[src/rtl/datapath_ctrl_seq.sv]
`default_nettype none
// ============================================================================
// Module      : datapath_ctrl_seq
// Description : Hardwired control sequencer for the 32-bit bus datapath.
//               Fetches an instruction, decodes the IR the datapath returns
//               and sequences the register/bus strobes of register-register
//               ALU/shift operations.
//               Optional feature macro: MULDIV_EN (adds mul/div sequencing
//               with LO/HI write-back through state T6).
// Revision    : 1.0 - initial release
// ============================================================================
module datapath_ctrl_seq #(
  parameter int MEM_TIMEOUT = 15,
  parameter int NREGS       = 16
) (
  input  logic             clk,
  input  logic             Clear,
  input  logic             Run,
  input  logic             mem_rdy,
  input  logic [31:0]      IR,
  output logic             PCout,
  output logic             IncPC,
  output logic             PCin,
  output logic             MARin,
  output logic             Read,
  output logic             MDRin,
  output logic             MDRout,
  output logic             IRin,
  output logic             Yin,
  output logic             Zin,
  output logic             Zlowout,
  output logic             Zhiout,
  output logic             LOin,
  output logic             HIin,
  output logic [NREGS-1:0] Rin,
  output logic [NREGS-1:0] Rout,
  output logic [4:0]       alu_op,
  output logic             Busy,
  output logic             Done,
  output logic             Fault
);

  typedef enum logic [3:0] {
    S_IDLE  = 4'd0,
    S_FAULT = 4'd1,
    S_T0    = 4'd2,
    S_T1    = 4'd3,
    S_T2    = 4'd4,
    S_T3    = 4'd5,
    S_T4    = 4'd6,
    S_T5    = 4'd7
`ifdef MULDIV_EN
    ,
    S_T6    = 4'd8
`endif
  } state_t;

  // Last wait-counter value that may still see mem_rdy before faulting.
  localparam logic [7:0] C_WAIT_LAST = 8'(MEM_TIMEOUT - 1);

  state_t     state_q, state_d;
  logic [7:0] cnt_q, cnt_d;

  logic [4:0]       w_opcode;
  logic [NREGS-1:0] w_ra_oh, w_rb_oh, w_rc_oh;
  logic             w_is_alu, w_is_md, w_legal;
  logic             unused_ir;

  assign w_opcode  = IR[31:27];
  assign w_ra_oh   = NREGS'(1) << IR[26:23];
  assign w_rb_oh   = NREGS'(1) << IR[22:19];
  assign w_rc_oh   = NREGS'(1) << IR[18:15];
  assign unused_ir = ^IR[14:0];

  // Opcode classification: 0..8 are ALU/shift ops, 15/16 are mul/div.
  assign w_is_alu = (w_opcode <= 5'd8);
`ifdef MULDIV_EN
  assign w_is_md  = (w_opcode == 5'd15) || (w_opcode == 5'd16);
`else
  assign w_is_md  = 1'b0;
`endif
  assign w_legal  = w_is_alu | w_is_md;

  // State and wait counter; Clear forces IDLE and a zero counter at once.
  always_ff @(posedge clk or negedge Clear) begin
    if (!Clear) begin
      state_q <= S_IDLE;
      cnt_q   <= 8'd0;
    end else begin
      state_q <= state_d;
      cnt_q   <= cnt_d;
    end
  end

  // Next-state logic and Moore strobes decoded from the current state.
  always_comb begin
    state_d = state_q;
    cnt_d   = cnt_q;
    PCout   = 1'b0;
    IncPC   = 1'b0;
    PCin    = 1'b0;
    MARin   = 1'b0;
    Read    = 1'b0;
    MDRin   = 1'b0;
    MDRout  = 1'b0;
    IRin    = 1'b0;
    Yin     = 1'b0;
    Zin     = 1'b0;
    Zlowout = 1'b0;
    Zhiout  = 1'b0;
    LOin    = 1'b0;
    HIin    = 1'b0;
    Rin     = '0;
    Rout    = '0;
    alu_op  = 5'd0;
    Done    = 1'b0;
    Fault   = 1'b0;
    Busy    = (state_q != S_IDLE) && (state_q != S_FAULT);

    case (state_q)
      S_IDLE: begin
        if (Run) state_d = S_T0;
      end
      S_T0: begin
        PCout   = 1'b1;
        MARin   = 1'b1;
        IncPC   = 1'b1;
        Zin     = 1'b1;
        cnt_d   = 8'd0;
        state_d = S_T1;
      end
      S_T1: begin
        Read  = 1'b1;
        MDRin = 1'b1;
        // The incremented PC is written back exactly once per fetch.
        if (cnt_q == 8'd0) begin
          Zlowout = 1'b1;
          PCin    = 1'b1;
        end
        if (mem_rdy) begin
          state_d = S_T2;
        end else if (cnt_q == C_WAIT_LAST) begin
          state_d = S_FAULT;
        end else begin
          cnt_d = cnt_q + 8'd1;
        end
      end
      S_T2: begin
        MDRout  = 1'b1;
        IRin    = 1'b1;
        state_d = S_T3;
      end
      S_T3: begin
        // An illegal opcode emits nothing here and parks in FAULT.
        if (w_legal) begin
          Rout    = w_rb_oh;
          Yin     = 1'b1;
          state_d = S_T4;
        end else begin
          state_d = S_FAULT;
        end
      end
      S_T4: begin
        Rout    = w_rc_oh;
        Zin     = 1'b1;
        alu_op  = w_opcode;
        state_d = S_T5;
      end
      S_T5: begin
        Zlowout = 1'b1;
`ifdef MULDIV_EN
        if (w_is_md) begin
          LOin    = 1'b1;
          state_d = S_T6;
        end else begin
          Rin     = w_ra_oh;
          Done    = 1'b1;
          state_d = Run ? S_T0 : S_IDLE;
        end
`else
        Rin     = w_ra_oh;
        Done    = 1'b1;
        state_d = Run ? S_T0 : S_IDLE;
`endif
      end
`ifdef MULDIV_EN
      S_T6: begin
        Zhiout  = 1'b1;
        HIin    = 1'b1;
        Done    = 1'b1;
        state_d = Run ? S_T0 : S_IDLE;
      end
`endif
      S_FAULT: begin
        Fault = 1'b1;
      end
      default: begin
        state_d = S_IDLE;
      end
    endcase
  end

endmodule
`default_nettype wire

[config.mk]
export PLATFORM = asap7
export DESIGN_NAME = datapath_ctrl_seq
export DESIGN_NICKNAME = d
export VERILOG_FILES = /design/src/rtl/datapath_ctrl_seq.sv
export SDC_FILE = /design/constraint.sdc
export NUM_CORES = 1
export LEC_CHECK = 0
export BUFFER_PORTS_ARGS = -buffer_cell BUFx2_ASAP7_75t_R
export CAP_MARGIN = 0
export CORE_UTILIZATION = 40
export CORNER = BC
export DETAILED_ROUTE_END_ITERATION = 8
export GPL_TIMING_DRIVEN = 0
export PLACE_DENSITY_LB_ADDON = 0.15
export SKIP_LAST_GASP = 1
export SYNTH_ARGS = -nofsm -noshare
export SYNTH_HDL_FRONTEND = slang
export SYNTH_SLANG_ARGS = --single-unit
[constraint.sdc]
# times in ps, capacitances in fF
create_clock -name clk -period 290 [get_ports clk]
set_input_delay 14.5 -clock clk [delete_from_list [all_inputs] [get_ports clk]]
set_output_delay 14.5 -clock clk [all_outputs]
set_load 10 [all_outputs]
# Word level (Yosys, flattened, before mapping)
# Cells that the tools add are included.
[classes] magnitude_cmp=1 add_sub_neg=1 bitwise=1 n_eq_ne=13 reduce_logical=8 muxes=24 n_shift=3
[ops] op="1-bit by 4-bit << shifter with 16-bit output, first input constant" count=3
[ops] op="16-bit two-way mux" count=2
[ops] op="16-bit one-hot mux with 2 select lines" count=1
[ops] op="4-bit one-hot mux with 8 select lines" count=1
[ops] op="4-bit by 3-bit equality test with 1-bit output, second input constant" count=4
[ops] op="8-bit two-way mux" count=2
[ops] op="8-bit one-hot mux with 2 select lines" count=1
[ops] op="4-bit two-way mux" count=3
[ops] op="1-bit two-way mux" count=10
[ops] op="8-bit by 1-bit adder with 8-bit output, second input constant" count=1
[ops] op="4-bit by 2-bit equality test with 1-bit output, second input constant" count=2
[ops] op="8-bit by 4-bit equality test with 1-bit output, second input constant" count=1
[ops] op="8-bit logical NOT" count=1
[ops] op="2-bit inequality test, second input constant" count=3
[ops] op="3-bit AND reduction" count=2
[ops] op="5-bit by 4-bit <= comparator with 1-bit output, second input constant" count=1
[ops] op="5-bit two-way mux" count=1
[ops] op="4-bit by 1-bit equality test with 1-bit output, second input constant" count=1
[ops] op="4-bit logical NOT" count=1
[ops] op="4-bit by 1-bit inequality test with 1-bit output, second input constant" count=1
[ops] op="4-bit nonzero test" count=1
[ops] op="3-bit two-way mux" count=1
[ops] op="3-bit inequality test, second input constant" count=1
[ops] op="2-bit two-way mux" count=1
[ops] op="5 further kinds" count=5
[totals] ff_bits=12 inputBits=36 word_cells=53 output_inout_bits=54

# Longest topological paths before layout
# Gate-level depths: netlist of run 1.
[logic_depth] depth_word=4 mapped_depth=5 mapped_depth_nobuf=4

# Worst setup path before layout of run 1
# Ideal clock, no wire load.
[synth_path] kind="register -> output" startpoint="register state_q[0]" endpoint="output port Rin[10]" required_ps=275.5 arrival_time_ps=190.0 path_stages_with_launch=6 path_slack_ps=85.5 path_buffers=1 path_cell_list="DFFASRHQNx1 > BUFx6f > OR2x2 > NOR2x1 > AND3x1 > AND3x1"
[synth_via] elab_chain_cells=2
[synth_lines] element="start, declared" line="61" rtl="state_t state_q, state_d;"
[synth_lines] element="start signal, assigned" line="90" rtl="state_q <= state_d;"
[synth_lines] element="4-bit by 3-bit equality test with 1-bit output" line="120" rtl="case (state_q)"
[synth_lines] element="16-bit two-way mux" line="120"
[synth_lines] element="end, declared" line="35" rtl="output logic [NREGS-1:0] Rin,"
# Every way passes these cells.

# Worst setup path in the final report of run 1
[layout_path] startpoint="register state_q[0]" endpoint="output port Rout[8]"
[layout_via] elab_chain_cells=2 word_cells_on_any_way=3 classes_between="eq/ne (2); mux (1)"
[layout_lines] element="4-bit by 3-bit equality test with 1-bit output" line="120"
[layout_lines] element="16-bit one-hot mux with 2 select lines (*)" line="120"
[layout_lines] element="end, declared" line="36" rtl="output logic [NREGS-1:0] Rout,"
# Mark *: on every way between the ends. The rest lies on a longest branch, timed or not.

==> reports/qor.json, run 1 <==
{
  "timing": {
    "setup_total_negative_slack_ps": 0,
    "slew-limit-headroom_pct": 85.8,
    "finalWorstSetupSlack_ps": 58.1,
    "final.setup_skew_ps": 1.58,
    "worst_slew_pin_slew_ps": 45.5,
    "max_freq_ghz": 4.31,
    "timing.final.max_slew_violations": 0,
    "rsz0062_at_grt": "false",
    "setup_viol": 0,
    "crit_share_post_route_pct": 80.0,
    "final_hold_viol_count": 0,
    "hold-worst-slack_ps": 4.26,
    "period_needed_ps": 232
  },
  "clocking": {
    "worstSkewPairLatency_ps": 29,
    "cts_max_path_buffers": 2,
    "clock_tree_from_tritoncts": "built",
    "h-tree-depth": 1,
    "cts_inserted_buffers": 3,
    "postCtsResizedCells": 0,
    "cts-root-buf": "BUFx2_ASAP7_75t_R",
    "clkSlewWorstSetupHoldPaths_ps": 15,
    "cts.sinks": 11
  },
  "floorplan": {
    "core.rowCount": 24,
    "die_h_um": 8.63,
    "floorplan.die_area_um2": 74.5,
    "die_span_in_x_um": 8.63,
    "core_area_um2": 42.7,
    "start_util_pct": 41.2,
    "num_io_pins": 90
  },
  "logic_synthesis": {
    "post_synth_num_cell_types": 30,
    "mappedNetlistArea_um2": 17.6,
    "post_synth.cell_area_avg_um2": 0.112,
    "ys_ff_latch": 11,
    "proportion_of_synthesized_chip_area_in_sequential_cells_pct": 23.7,
    "synth-main-ff-cell": "DFFASRHQNx1_ASAP7_75t_R",
    "asyncSetResetFlopFracSynth_pct": 100,
    "count_of_yosys_warnings_during_synthesis": 1,
    "netlist_instances": 157
  },
  "finish": {
    "fin_nets": 281,
    "finalInstanceArea_um2": 25.0,
    "antenna-diode-count": 0,
    "final-instance-count-excl-fill": 292,
    "layout.filler_cells": 267,
    "layout-area-overhead-vs-synth_pct": 42.0,
    "drive_gt1_share_pct": 50.0,
    "finish.utilization_pct": 58.5
  },
  "critical_path": {
    "master_of_the_slowest_instance_on_the_critical_path": "DFFASRHQNx1_ASAP7_75t_R",
    "r2r_setup_slack_ps": 101,
    "cp.arrival_ps": 217,
    "critical_path.startpoint_type": "flip-flop",
    "cp_cell_sequence": "BUFx6f > OR2x2 > OR5x1 > NOR2x1 > AO32x1 > BUFx2",
    "crit_required_ps": 276,
    "timing.critical_path.fanout_max": 10,
    "end_kind": "primary output",
    "path_class": "reg2out",
    "slowest_delay_ps": 43
  },
  "routing": {
    "number_of_drc_violations_after_detailed_routing": 0,
    "vias": 1798,
    "detail-route-antenna-nets": 0,
    "drt-total-wl_um": 437,
    "dr.first_iter.drc_count": 26,
    "avgViaCountPerCell": 6.16,
    "drt-pass1-iter-count": 4,
    "per_cell_routed_wire_length_um": 1.50
  },
  "run": {
    "max_cap_viols": 0
  },
  "global_route": {
    "first_global_vias": 1664,
    "grt_first_pass_wirelength_um": 702,
    "globalRouteOverflowTotal": 0,
    "maximum_number_of_pins_on_one_net_before_global_route_repair": 12,
    "track_usage_pct": 7.04
  },
  "placed_design": {
    "dpl.hpwl_um": 356,
    "final_weighted_congestion_in_routability_driven_placement": 0.520,
    "dp_slack_ps": 93.7,
    "dp.cells": 286,
    "port_buffers": 69,
    "post_dp_area_um2": 24.5
  },
  "pwr": {
    "ir_worst_vdd_v": 0.00353,
    "power-per-cell-area_nw_per_um2": 17900,
    "total_leakage_power_nw": 14.7,
    "fin_total_pwr_mw": 0.447
  },
  "outcome": {
    "outcome": "finished clean"
  },
  "min_path": {
    "min-delay-path-class": "in2reg"
  }
}
-- cells in the final DEF (no fill, tap or decap), drive strengths merged, types with 2 or more instances in the layout --
cell type	instances
AO21	4
OR3	5
BUF	87
AND2	18
DFFASRHQN	11
NOR2	10
AND3	26
AO32	16
TIEHI	11
AND4	3
TIELO	3
OR5	5
OA21	6
OR4	3
INV	20
XOR2	3
OR2	2
OAI21	3
NOR3	2
-- final timing paths --
kind,start,to,cells past startpoint
max,state_q[0],Rout[8],6
min,mem_rdy,state_q[2],2
max reg2reg,cnt_q[2],cnt_q[4],4
min reg2reg,cnt_q[7],cnt_q[7],3
max in group asynchronous,Clear,cnt_q[4],3
min in group asynchronous,Clear,cnt_q[2],3
-- worst max-delay path: cells and delay by family (launching register included) --
family | cells | cell delay [ps]
buffers and inverters | 2 | 45
flip-flops | 1 | 43
AO/OA/AOI/OAI | 1 | 21
AND/OR/NAND/NOR | 3 | 76
-- metal layers --
metal	vias to the layer above	track usage [%]	wire, um	part of all wire [%]
M7	-	0	0	0
M5	0	3.42	28	6.4
M4	36	4.25	61	14
M6	0	0	0	0
M3	138	12.2	181	41
M2	897	15.0	165	38
M1	727	-	-	-
-- cells by family (layout without fill, tap and decap cells) --
logic type	Yosys count	count (layout)	share of synthesized area (%)
buf+inv	32	107	11.0
flops	11	11	23.7
compound gates	33	33	21.5
other cells	2	14	0.498
simple gates	76	76	40.5
xor+xnor	3	3	2.74
-- synth_stat cells (2+ instances only) --
cell | instances | area (um^2)
AND3x1_ASAP7_75t_R | 26 | 2.27
INVx1_ASAP7_75t_R | 18 | 0.787
AND2x2_ASAP7_75t_R | 17 | 1.49
AO32x1_ASAP7_75t_R | 16 | 1.87
DFFASRHQNx1_ASAP7_75t_R | 11 | 4.17
NOR2x1_ASAP7_75t_R | 10 | 0.875
BUFx2_ASAP7_75t_R | 9 | 0.656
OA21x2_ASAP7_75t_R | 6 | 0.612
OR5x1_ASAP7_75t_R | 5 | 0.583
AO21x1_ASAP7_75t_R | 4 | 0.350
OR3x1_ASAP7_75t_R | 4 | 0.350
AND4x1_ASAP7_75t_R | 3 | 0.306
OAI21x1_ASAP7_75t_R | 3 | 0.350
OR4x1_ASAP7_75t_R | 3 | 0.306
XOR2x2_ASAP7_75t_R | 3 | 0.481
BUFx6f_ASAP7_75t_R | 2 | 0.292
INVx2_ASAP7_75t_R | 2 | 0.117
NOR3x1_ASAP7_75t_R | 2 | 0.321
OR2x2_ASAP7_75t_R | 2 | 0.175
-- what timing repair did --
action / 4_1_cts / 5_1_grt
setup buffers: 0 / 0
hold endpoints to repair: 11 / 0
hold buffers: 2 / 0
-- power by group --
part | internal (mW) | switching, mW | leakage [nW]
registers | 0.0666 | 0.0229 | 1.16
logic | 0.117 | 0.204 | 13.3
clock network | 0.0183 | 0.0185 | 0.174
-- state kept, by name (all words and copies together), names as in the netlist --
signal	cells
cnt_q	8
state_q	3
-- cell type report --
cell class	count	area, um^2	area share, %
flip-flops and latches	11	4.17	16.7
tie cells	14	0.612	2.45
plain buffers	12	1.04	4.14
well taps	48	1.40	5.60
repair buffers	71	5.18	20.7
multi-input cells	112	11.4	45.6
inverters	20	0.904	3.62
clock buffers	4	0.292	1.17
Note: power is estimated with default switching activity, not from simulation.
==> inputs of run 2 (changes only) <==
clock period = 200 ps   (was 290 ps; I/O delays follow)
==> run 2 against run 1 <==
The run now ends with negative setup slack unresolved. Final cell count grew 5.1%. Combinational power increased by 85%. Global-route usage up 0.81 points. Die area did not move. Largest power group unchanged. First-iteration DRC count is 38% lower. Critical path depth stayed put. Flip-flop and latch count stayed put. Clock skew increased by 0.23 ps. Non-clock buffer count is 15 higher. Critical endpoint is now Rout[5].
==> reports/qor.json, run 2 (synthesis results as in run 1) <==
{
  "placed_design": {
    "dp.cells": {"value": 286, "change": "unchanged"},
    "final_weighted_congestion_in_routability_driven_placement": {"value": 0.510, "change": "was 0.520"},
    "dpl.hpwl": {"value": 355, "unit": "um", "change": "was 356 um"},
    "port_buffers": {"value": 69, "change": "unchanged"},
    "post_dp_area": {"value": 24.6, "unit": "um^2", "change": "was 24.5 um^2"},
    "dp_slack": {"value": 7.92, "unit": "ps", "change": "was 93.7 ps"}
  },
  "global_route": {
    "globalRouteOverflowTotal": {"value": 0, "change": "unchanged"},
    "grt_first_pass_wirelength": {"value": 780, "unit": "um", "change": "was 702 um"},
    "first_global_vias": {"value": 1765, "change": "was 1,664"},
    "maximum_number_of_pins_on_one_net_before_global_route_repair": {"value": 12, "change": "unchanged"},
    "track_usage": {"value": 7.85, "unit": "%", "change": "was 7.04%"}
  },
  "routing": {
    "drt-total-wl": {"value": 512, "unit": "um", "change": "was 437 um"},
    "per_cell_routed_wire_length": {"value": 1.67, "unit": "um", "change": "was 1.50 um"},
    "vias": {"value": 1939, "change": "was 1,798"},
    "detail-route-antenna-nets": {"value": 0, "change": "unchanged"},
    "drt-pass1-iter-count": {"value": 2, "change": "was 4"},
    "dr.first_iter.drc_count": {"value": 16, "change": "was 26"},
    "number_of_drc_violations_after_detailed_routing": {"value": 0, "change": "unchanged"},
    "avgViaCountPerCell": {"value": 6.32, "change": "was 6.16"}
  },
  "critical_path": {
    "cp.arrival": {"value": 205, "unit": "ps", "change": "was 217 ps"},
    "crit-reg2reg-launch": {"value": "state_q[1]", "change": "was cnt_q[2]"},
    "r2r_setup_slack": {"value": 5, "unit": "ps", "change": "was 101 ps"},
    "critical-path-top-cell-by-count": "BUFx6f_ASAP7_75t_R",
    "path_class": {"value": "reg2out", "change": "unchanged"},
    "cp_cell_sequence": {"value": "BUFx6f > OR2x6 > OR5x1 > NOR2x1 > AO32x1 > BUFx6f", "change": "was BUFx6f > OR2x2 > OR5x1 > NOR2x1 > AO32x1 > BUFx2"},
    "timing.critical_path.fanout_max": {"value": 5, "change": "was 10"},
    "critical_path.startpoint_type": {"value": "flip-flop", "change": "unchanged"},
    "end_kind": {"value": "primary output", "change": "unchanged"},
    "slowest_delay": {"value": 43, "unit": "ps", "change": "about the same"},
    "master_of_the_slowest_instance_on_the_critical_path": {"value": "DFFASRHQNx1_ASAP7_75t_R", "change": "unchanged"},
    "crit_required": {"value": 190, "unit": "ps", "change": "was 276 ps"},
    "worst_r2r_path_depth": {"value": 6, "change": "was 4"},
    "rr_endpoint": {"value": "cnt_q[2]", "change": "was cnt_q[4]"}
  },
  "finish": {
    "fin_nets": {"value": 296, "change": "was 281"},
    "largestRegisters": {"value": "cnt_q: 8 flops, state_q: 3 flops", "change": "unchanged"},
    "antenna-diode-count": {"value": 0, "change": "unchanged"},
    "finalInstanceArea": {"value": 30.5, "unit": "um^2", "change": "was 25.0 um^2"},
    "layout.filler_cells": {"value": 233, "change": "was 267"},
    "regMostFlops": {"value": "cnt_q", "change": "unchanged"},
    "layout-area-overhead-vs-synth": {"value": 73.7, "unit": "%", "change": "was 42.0%"},
    "final-instance-count-excl-fill": {"value": 307, "change": "was 292"},
    "drive_gt1_share": {"value": 57.1, "unit": "%", "change": "was 50.0%"},
    "layout_commonest_cell": {"value": "BUFx2_ASAP7_75t_R", "change": "unchanged"},
    "largest_reg_flops": {"value": 8, "change": "unchanged"},
    "multi_input_comb_area": {"value": 12.8, "unit": "um^2", "change": "was 11.4 um^2"},
    "ff_latch_area": {"value": 4.17, "unit": "um^2", "change": "unchanged"},
    "most-common-layout-cells": {"value": "BUFx2_ASAP7_75t_R, BUFx6f_ASAP7_75t_R, INVx1_ASAP7_75t_R, AND3x1_ASAP7_75t_R, AO32x1_ASAP7_75t_R", "change": "was BUFx2_ASAP7_75t_R, AND3x1_ASAP7_75t_R, INVx1_ASAP7_75t_R, AND2x2_ASAP7_75t_R, AO32x1_ASAP7_75t_R"}
  },
  "timing": {
    "finalWorstSetupSlack": {"value": -14.7, "unit": "ps", "change": "was 58.1 ps"},
    "hold-worst-slack": {"value": 2.29, "unit": "ps", "change": "was 4.26 ps"},
    "period_needed_ps": 215,
    "max_freq_ghz": 4.66,
    "final_hold_viol_count": {"value": 0, "change": "unchanged"},
    "timing.final.max_slew_violations": {"value": 0, "change": "unchanged"},
    "rsz0062_at_grt": {"value": "true", "change": "was false"},
    "setup_viol": {"value": 33, "change": "was 0"},
    "worst_slew_pin_slew": {"value": 46.3, "unit": "ps", "change": "was 45.5 ps"},
    "final.setup_skew": {"value": 1.81, "unit": "ps", "change": "was 1.58 ps"},
    "crit_share_post_route_pct": 107,
    "slew-limit-headroom": {"value": 85.5, "unit": "%", "change": "was 85.8%"}
  },
  "clocking": {
    "cts.sinks": {"value": 11, "change": "unchanged"},
    "cts-root-buf": {"value": "BUFx2_ASAP7_75t_R", "change": "unchanged"},
    "cts_inserted_buffers": {"value": 3, "change": "unchanged"},
    "worstSkewPairLatency": {"value": 30, "unit": "ps", "change": "was 29 ps"},
    "h-tree-depth": {"value": 1, "change": "unchanged"},
    "cts_max_path_buffers": {"value": 2, "change": "unchanged"},
    "clock_tree_from_tritoncts": {"value": "built", "change": "unchanged"},
    "clkSlewWorstSetupHoldPaths": {"value": 16, "unit": "ps", "change": "was 15 ps"}
  },
  "outcome": {
    "outcome": {"value": "finished with violations", "change": "was finished clean"},
    "failing_checks": "negative setup slack"
  },
  "pwr": {
    "fin_total_pwr": {"value": 0.771, "unit": "mW", "change": "was 0.447 mW"},
    "total_leakage_power": {"value": 22.8, "unit": "nW", "change": "was 14.7 nW"},
    "ir_worst_vdd": {"value": 0.00528, "unit": "V", "change": "was 0.00353 V"},
    "power-per-cell-area": {"value": 25200, "unit": "nW/um^2", "change": "was 17,900 nW/um^2"}
  },
  "floorplan": {
    "die_span_in_x": {"value": 8.63, "unit": "um", "change": "unchanged"},
    "die_h": {"value": 8.63, "unit": "um", "change": "unchanged"},
    "floorplan.die_area": {"value": 74.5, "unit": "um^2", "change": "unchanged"},
    "num_io_pins": {"value": 90, "change": "unchanged"},
    "core_area": {"value": 42.7, "unit": "um^2", "change": "unchanged"},
    "core.rowCount": {"value": 24, "change": "unchanged"},
    "start_util": {"value": 41.2, "unit": "%", "change": "unchanged"}
  },
  "run": {
    "max_cap_viols": {"value": 0, "change": "unchanged"}
  },
  "min_path": {
    "min-delay-path-class": {"value": "in2async", "change": "was in2reg"}
  }
}
## run 2: cell count changes in the layout (fill, tap and decap cells not counted), sizes merged
cell | previous run | this run
BUF | 87 | 102
## run 2: worst max path at each step
| stage | start | to | slack [ps] |
|---|---|---|---|
| final | state_q[0] | Rout[5] | -15 |
| after global routing | state_q[0] | Rout[1] | -20 |
| after CTS | state_q[0] | Rout[9] | -14 |
| after detailed placement | state_q[0] | Rout[0] | 8 |
| after global placement | state_q[0] | Rout[0] | 8 |
| after floorplan | state_q[2] | MARin | 4 |
## run 2: critical path, delay by kind of cell, from the launching register on
family,cells,cell delay (ps)
AOI/OAI and AO/OA,1,24
DFF,1,43
buffers and inverters,2,34
and+or+nand+nor,3,72
## run 2: metrics by stage
step | setup TNS [ps] | util, %
floorplan | 0 | -
CTS | -176 | 66.9
finish | -290 | 71.6
global placement | 0 | 57.6
global route | -453 | 71.6
detailed placement | 0 | 57.6
## run 2: timing repair
item | CTS | global route
gates cloned | 0 | 0
endpoints found under the hold margin | 12 | 0
setup endpoints to repair | 37 | 39
setup buffers | 9 | 5
pin swaps | 14 | 18
gates resized for setup | 105 | 33
hold buffers | 3 | 0
## run 2: cell type report
cell class / count / share of cell area [%]
well taps: 48 / 4.58
repair buffers: 86 / 30.0
flip-flops and latches: 11 / 13.7
clock buffers: 4 / 0.955
multi-input cells: 112 / 42.1
inverters: 20 / 3.05
tie cells: 14 / 2.00
plain buffers: 12 / 3.68
## run 2: metal layers
layer,track usage [%],routed length (um)
M6,0,0
M7,0,0
M4,4.90,59
M5,2.91,24
M2,15.9,186
M3,14.7,241
## run 2: power breakdown
part / internal (mW) / switching (mW)
combinational: 0.257 / 0.336
clock: 0.0265 / 0.0284
sequential: 0.0965 / 0.0267
total: 0.380 / 0.391
==> inputs of run 3 (changes only) <==
REMOVE_ABC_BUFFERS = 1   (was default)
SKIP_LAST_GASP = default   (was 1)
==> run 3 against run 2 <==
The flow still finishes with violations (negative setup slack). Final cell count shrank 3.3%. Sequential power is essentially flat. First-iteration DRC count grew 44%.
==> reports/qor.json, run 3 (synthesis results as in run 1) <==
{
  "clocking": {
    "worstSkewPairLatency": {"value": 29, "unit": "ps", "change": "was 30 ps"},
    "cts_inserted_buffers": {"value": 3, "change": "unchanged"},
    "cts_max_path_buffers": {"value": 2, "change": "unchanged"},
    "clock_tree_from_tritoncts": {"value": "built", "change": "unchanged"},
    "cts-root-buf": {"value": "BUFx2_ASAP7_75t_R", "change": "unchanged"},
    "cts.sinks": {"value": 11, "change": "unchanged"},
    "clkSlewWorstSetupHoldPaths": {"value": 15, "unit": "ps", "change": "was 16 ps"},
    "h-tree-depth": {"value": 1, "change": "unchanged"}
  },
  "global_route": {
    "track_usage": {"value": 7.94, "unit": "%", "change": "was 7.85%"},
    "maximum_number_of_pins_on_one_net_before_global_route_repair": {"value": 12, "change": "unchanged"},
    "grt_first_pass_wirelength": {"value": 777, "unit": "um", "change": "was 780 um"},
    "first_global_vias": {"value": 1730, "change": "was 1,765"},
    "globalRouteOverflowTotal": {"value": 0, "change": "unchanged"}
  },
  "timing": {
    "finalWorstSetupSlack": {"value": -4.38, "unit": "ps", "change": "was -14.7 ps"},
    "slew-limit-headroom": {"value": 86.1, "unit": "%", "change": "was 85.5%"},
    "worst_slew_pin_slew": {"value": 44.3, "unit": "ps", "change": "was 46.3 ps"},
    "final.setup_skew": {"value": 1.46, "unit": "ps", "change": "was 1.81 ps"},
    "setup_total_negative_slack": {"value": -26.8, "unit": "ps", "change": "was -290 ps"},
    "final_hold_viol_count": {"value": 0, "change": "unchanged"},
    "period_needed": {"value": 204, "unit": "ps", "change": "was 215 ps"},
    "max_freq": {"value": 4.89, "unit": "GHz", "change": "was 4.66 GHz"},
    "rsz0062_at_grt": {"value": "true", "change": "unchanged"},
    "timing.final.max_slew_violations": {"value": 0, "change": "unchanged"},
    "crit_share_post_route": {"value": 102, "unit": "%", "change": "was 107%"},
    "setup_viol": {"value": 8, "change": "was 33"}
  },
  "finish": {
    "layout-area-overhead-vs-synth": {"value": 58.5, "unit": "%", "change": "was 73.7%"},
    "fin_nets": {"value": 286, "change": "was 296"},
    "layout.filler_cells": {"value": 249, "change": "was 233"},
    "most-common-layout-cells": {"value": "BUFx2_ASAP7_75t_R, BUFx3_ASAP7_75t_R, BUFx6f_ASAP7_75t_R, AND3x1_ASAP7_75t_R", "change": "was BUFx2_ASAP7_75t_R, BUFx6f_ASAP7_75t_R, INVx1_ASAP7_75t_R, AND3x1_ASAP7_75t_R, AO32x1_ASAP7_75t_R"},
    "drive_gt1_share": {"value": 53.8, "unit": "%", "change": "was 57.1%"},
    "largestRegisters": {"value": "cnt_q: 8 flops, state_q: 3 flops", "change": "unchanged"},
    "regMostFlops": {"value": "cnt_q", "change": "unchanged"},
    "finish.utilization": {"value": 65.3, "unit": "%", "change": "was 71.6%"},
    "layout_commonest_cell": {"value": "BUFx2_ASAP7_75t_R", "change": "unchanged"},
    "largest_reg_flops": {"value": 8, "change": "unchanged"},
    "final-instance-count-excl-fill": {"value": 297, "change": "was 307"},
    "antenna-diode-count": {"value": 0, "change": "unchanged"}
  },
  "pwr": {
    "power-per-cell-area": {"value": 25200, "unit": "nW/um^2", "change": "about the same"},
    "fin_total_pwr": {"value": 0.703, "unit": "mW", "change": "was 0.771 mW"},
    "ir_worst_vdd": {"value": 0.00498, "unit": "V", "change": "was 0.00528 V"},
    "total_leakage_power": {"value": 19.5, "unit": "nW", "change": "was 22.8 nW"}
  },
  "min_path": {
    "min-delay-path-class": {"value": "in2async", "change": "unchanged"}
  },
  "placed_design": {
    "dpl.hpwl": {"value": 366, "unit": "um", "change": "was 355 um"},
    "dp.cells": {"value": 276, "change": "was 286"},
    "port_buffers": {"value": 71, "change": "was 69"},
    "final_weighted_congestion_in_routability_driven_placement": {"value": 0.521, "change": "was 0.510"}
  },
  "outcome": {
    "failing_checks": {"value": "negative setup slack", "change": "unchanged"},
    "outcome": {"value": "finished with violations", "change": "unchanged"}
  },
  "routing": {
    "vias": {"value": 1837, "change": "was 1,939"},
    "avgViaCountPerCell": {"value": 6.19, "change": "was 6.32"},
    "detail-route-antenna-nets": {"value": 0, "change": "unchanged"},
    "per_cell_routed_wire_length": {"value": 1.66, "unit": "um", "change": "was 1.67 um"},
    "drt-total-wl": {"value": 493, "unit": "um", "change": "was 512 um"},
    "drt-pass1-iter-count": {"value": 4, "change": "was 2"},
    "dr.first_iter.drc_count": {"value": 23, "change": "was 16"},
    "number_of_drc_violations_after_detailed_routing": {"value": 0, "change": "unchanged"}
  },
  "floorplan": {
    "core.rowCount": {"value": 24, "change": "unchanged"},
    "floorplan.die_area": {"value": 74.5, "unit": "um^2", "change": "unchanged"},
    "die_h": {"value": 8.63, "unit": "um", "change": "unchanged"},
    "die_span_in_x": {"value": 8.63, "unit": "um", "change": "unchanged"},
    "core_area": {"value": 42.7, "unit": "um^2", "change": "unchanged"},
    "start_util": {"value": 41.2, "unit": "%", "change": "unchanged"},
    "num_io_pins": {"value": 90, "change": "unchanged"}
  },
  "critical_path": {
    "cp.arrival": {"value": 194, "unit": "ps", "change": "was 205 ps"},
    "critical_path.startpoint_type": {"value": "flip-flop", "change": "unchanged"},
    "crit_required": {"value": 190, "unit": "ps", "change": "about the same"},
    "timing.critical_path.fanout_max": {"value": 4, "change": "was 5"},
    "end_kind": {"value": "primary output", "change": "unchanged"},
    "path_class": {"value": "reg2out", "change": "unchanged"}
  },
  "run": {
    "max_cap_viols": {"value": 0, "change": "unchanged"}
  }
}
==> run 3: worst max-delay path, cell delays in order, from the launching register on <==
cell and delay (ps):
DFFASRHQNx1_ASAP7_75t_R 47, OR2x2_ASAP7_75t_R 25, OR5x1_ASAP7_75t_R 36, NOR2x1_ASAP7_75t_R 15, AO32x1_ASAP7_75t_R 22, BUFx6f_ASAP7_75t_R 18
==> run 3: power by group <==
| group | leakage [nW] | internal (mW) | switching [mW] |
|---|---|---|---|
| clock network | 0.174 | 0.0265 | 0.0284 |
| registers | 1.16 | 0.0965 | 0.0266 |
| logic | 18.1 | 0.208 | 0.317 |
| total | 19.5 | 0.331 | 0.372 |
==> run 3: per-stage QoR <==
step                      setup WS [ps]  hold WS [ps]  area [um^2]
after floorplan                   -18.6         -6.90         17.1
after global placement            -5.45          14.6         23.6
after detailed placement          -4.16          14.6         23.6
after CTS                         -9.25          3.01         26.5
after global routing              -11.7          3.11         27.9
final                             -4.38          3.27         27.9
==> run 3: layer usage <==
layer | track usage [%] | wire [um] | vias to the layer above
M1 | - | - | 737
M6 | 0 | 0 | 0
M2 | 14.1 | 152 | 926
M4 | 4.25 | 55 | 45
M5 | 2.74 | 22 | 0
M7 | 0 | 0 | -
M3 | 17.3 | 263 | 129
==> run 3: area by class of cell <==
cell class	count	area, um^2	share of cell area (%)
sequential	11	4.17	15.0
tie	14	0.612	2.20
multi-input combinational	112	12.1	43.3
timing repair buffer	88	8.38	30.1
tap	48	1.40	5.02
clock buffer	4	0.292	1.05
inverter	20	0.933	3.35
==> run 3: worst paths after layout <==
| kind | cells after the start | start | slack [ps] | to |
|---|---|---|---|---|
| setup / recovery | 5 | state_q[2] | -4 | Rout[9] |
| hold / removal | 3 | Clear | 3 | cnt_q[5] |
| setup reg to reg | 6 | state_q[0] | 5 | cnt_q[2] |
| hold reg to reg | 3 | cnt_q[7] | 52 | cnt_q[7] |
| max in group asynchronous | 3 | Clear | 186 | cnt_q[3] |
| min in group clk | 3 | mem_rdy | 12 | state_q[2] |
==> run 3: what timing repair did <==
| action | 4_1_cts | 5_1_grt |
|---|---|---|
| setup buffers | 8 | 6 |
| setup endpoints to repair | 42 | 38 |
| pin swaps | 12 | 12 |
| gates resized for setup | 69 | 22 |
| hold buffers | 3 | 0 |
| hold endpoints to repair | 12 | 0 |
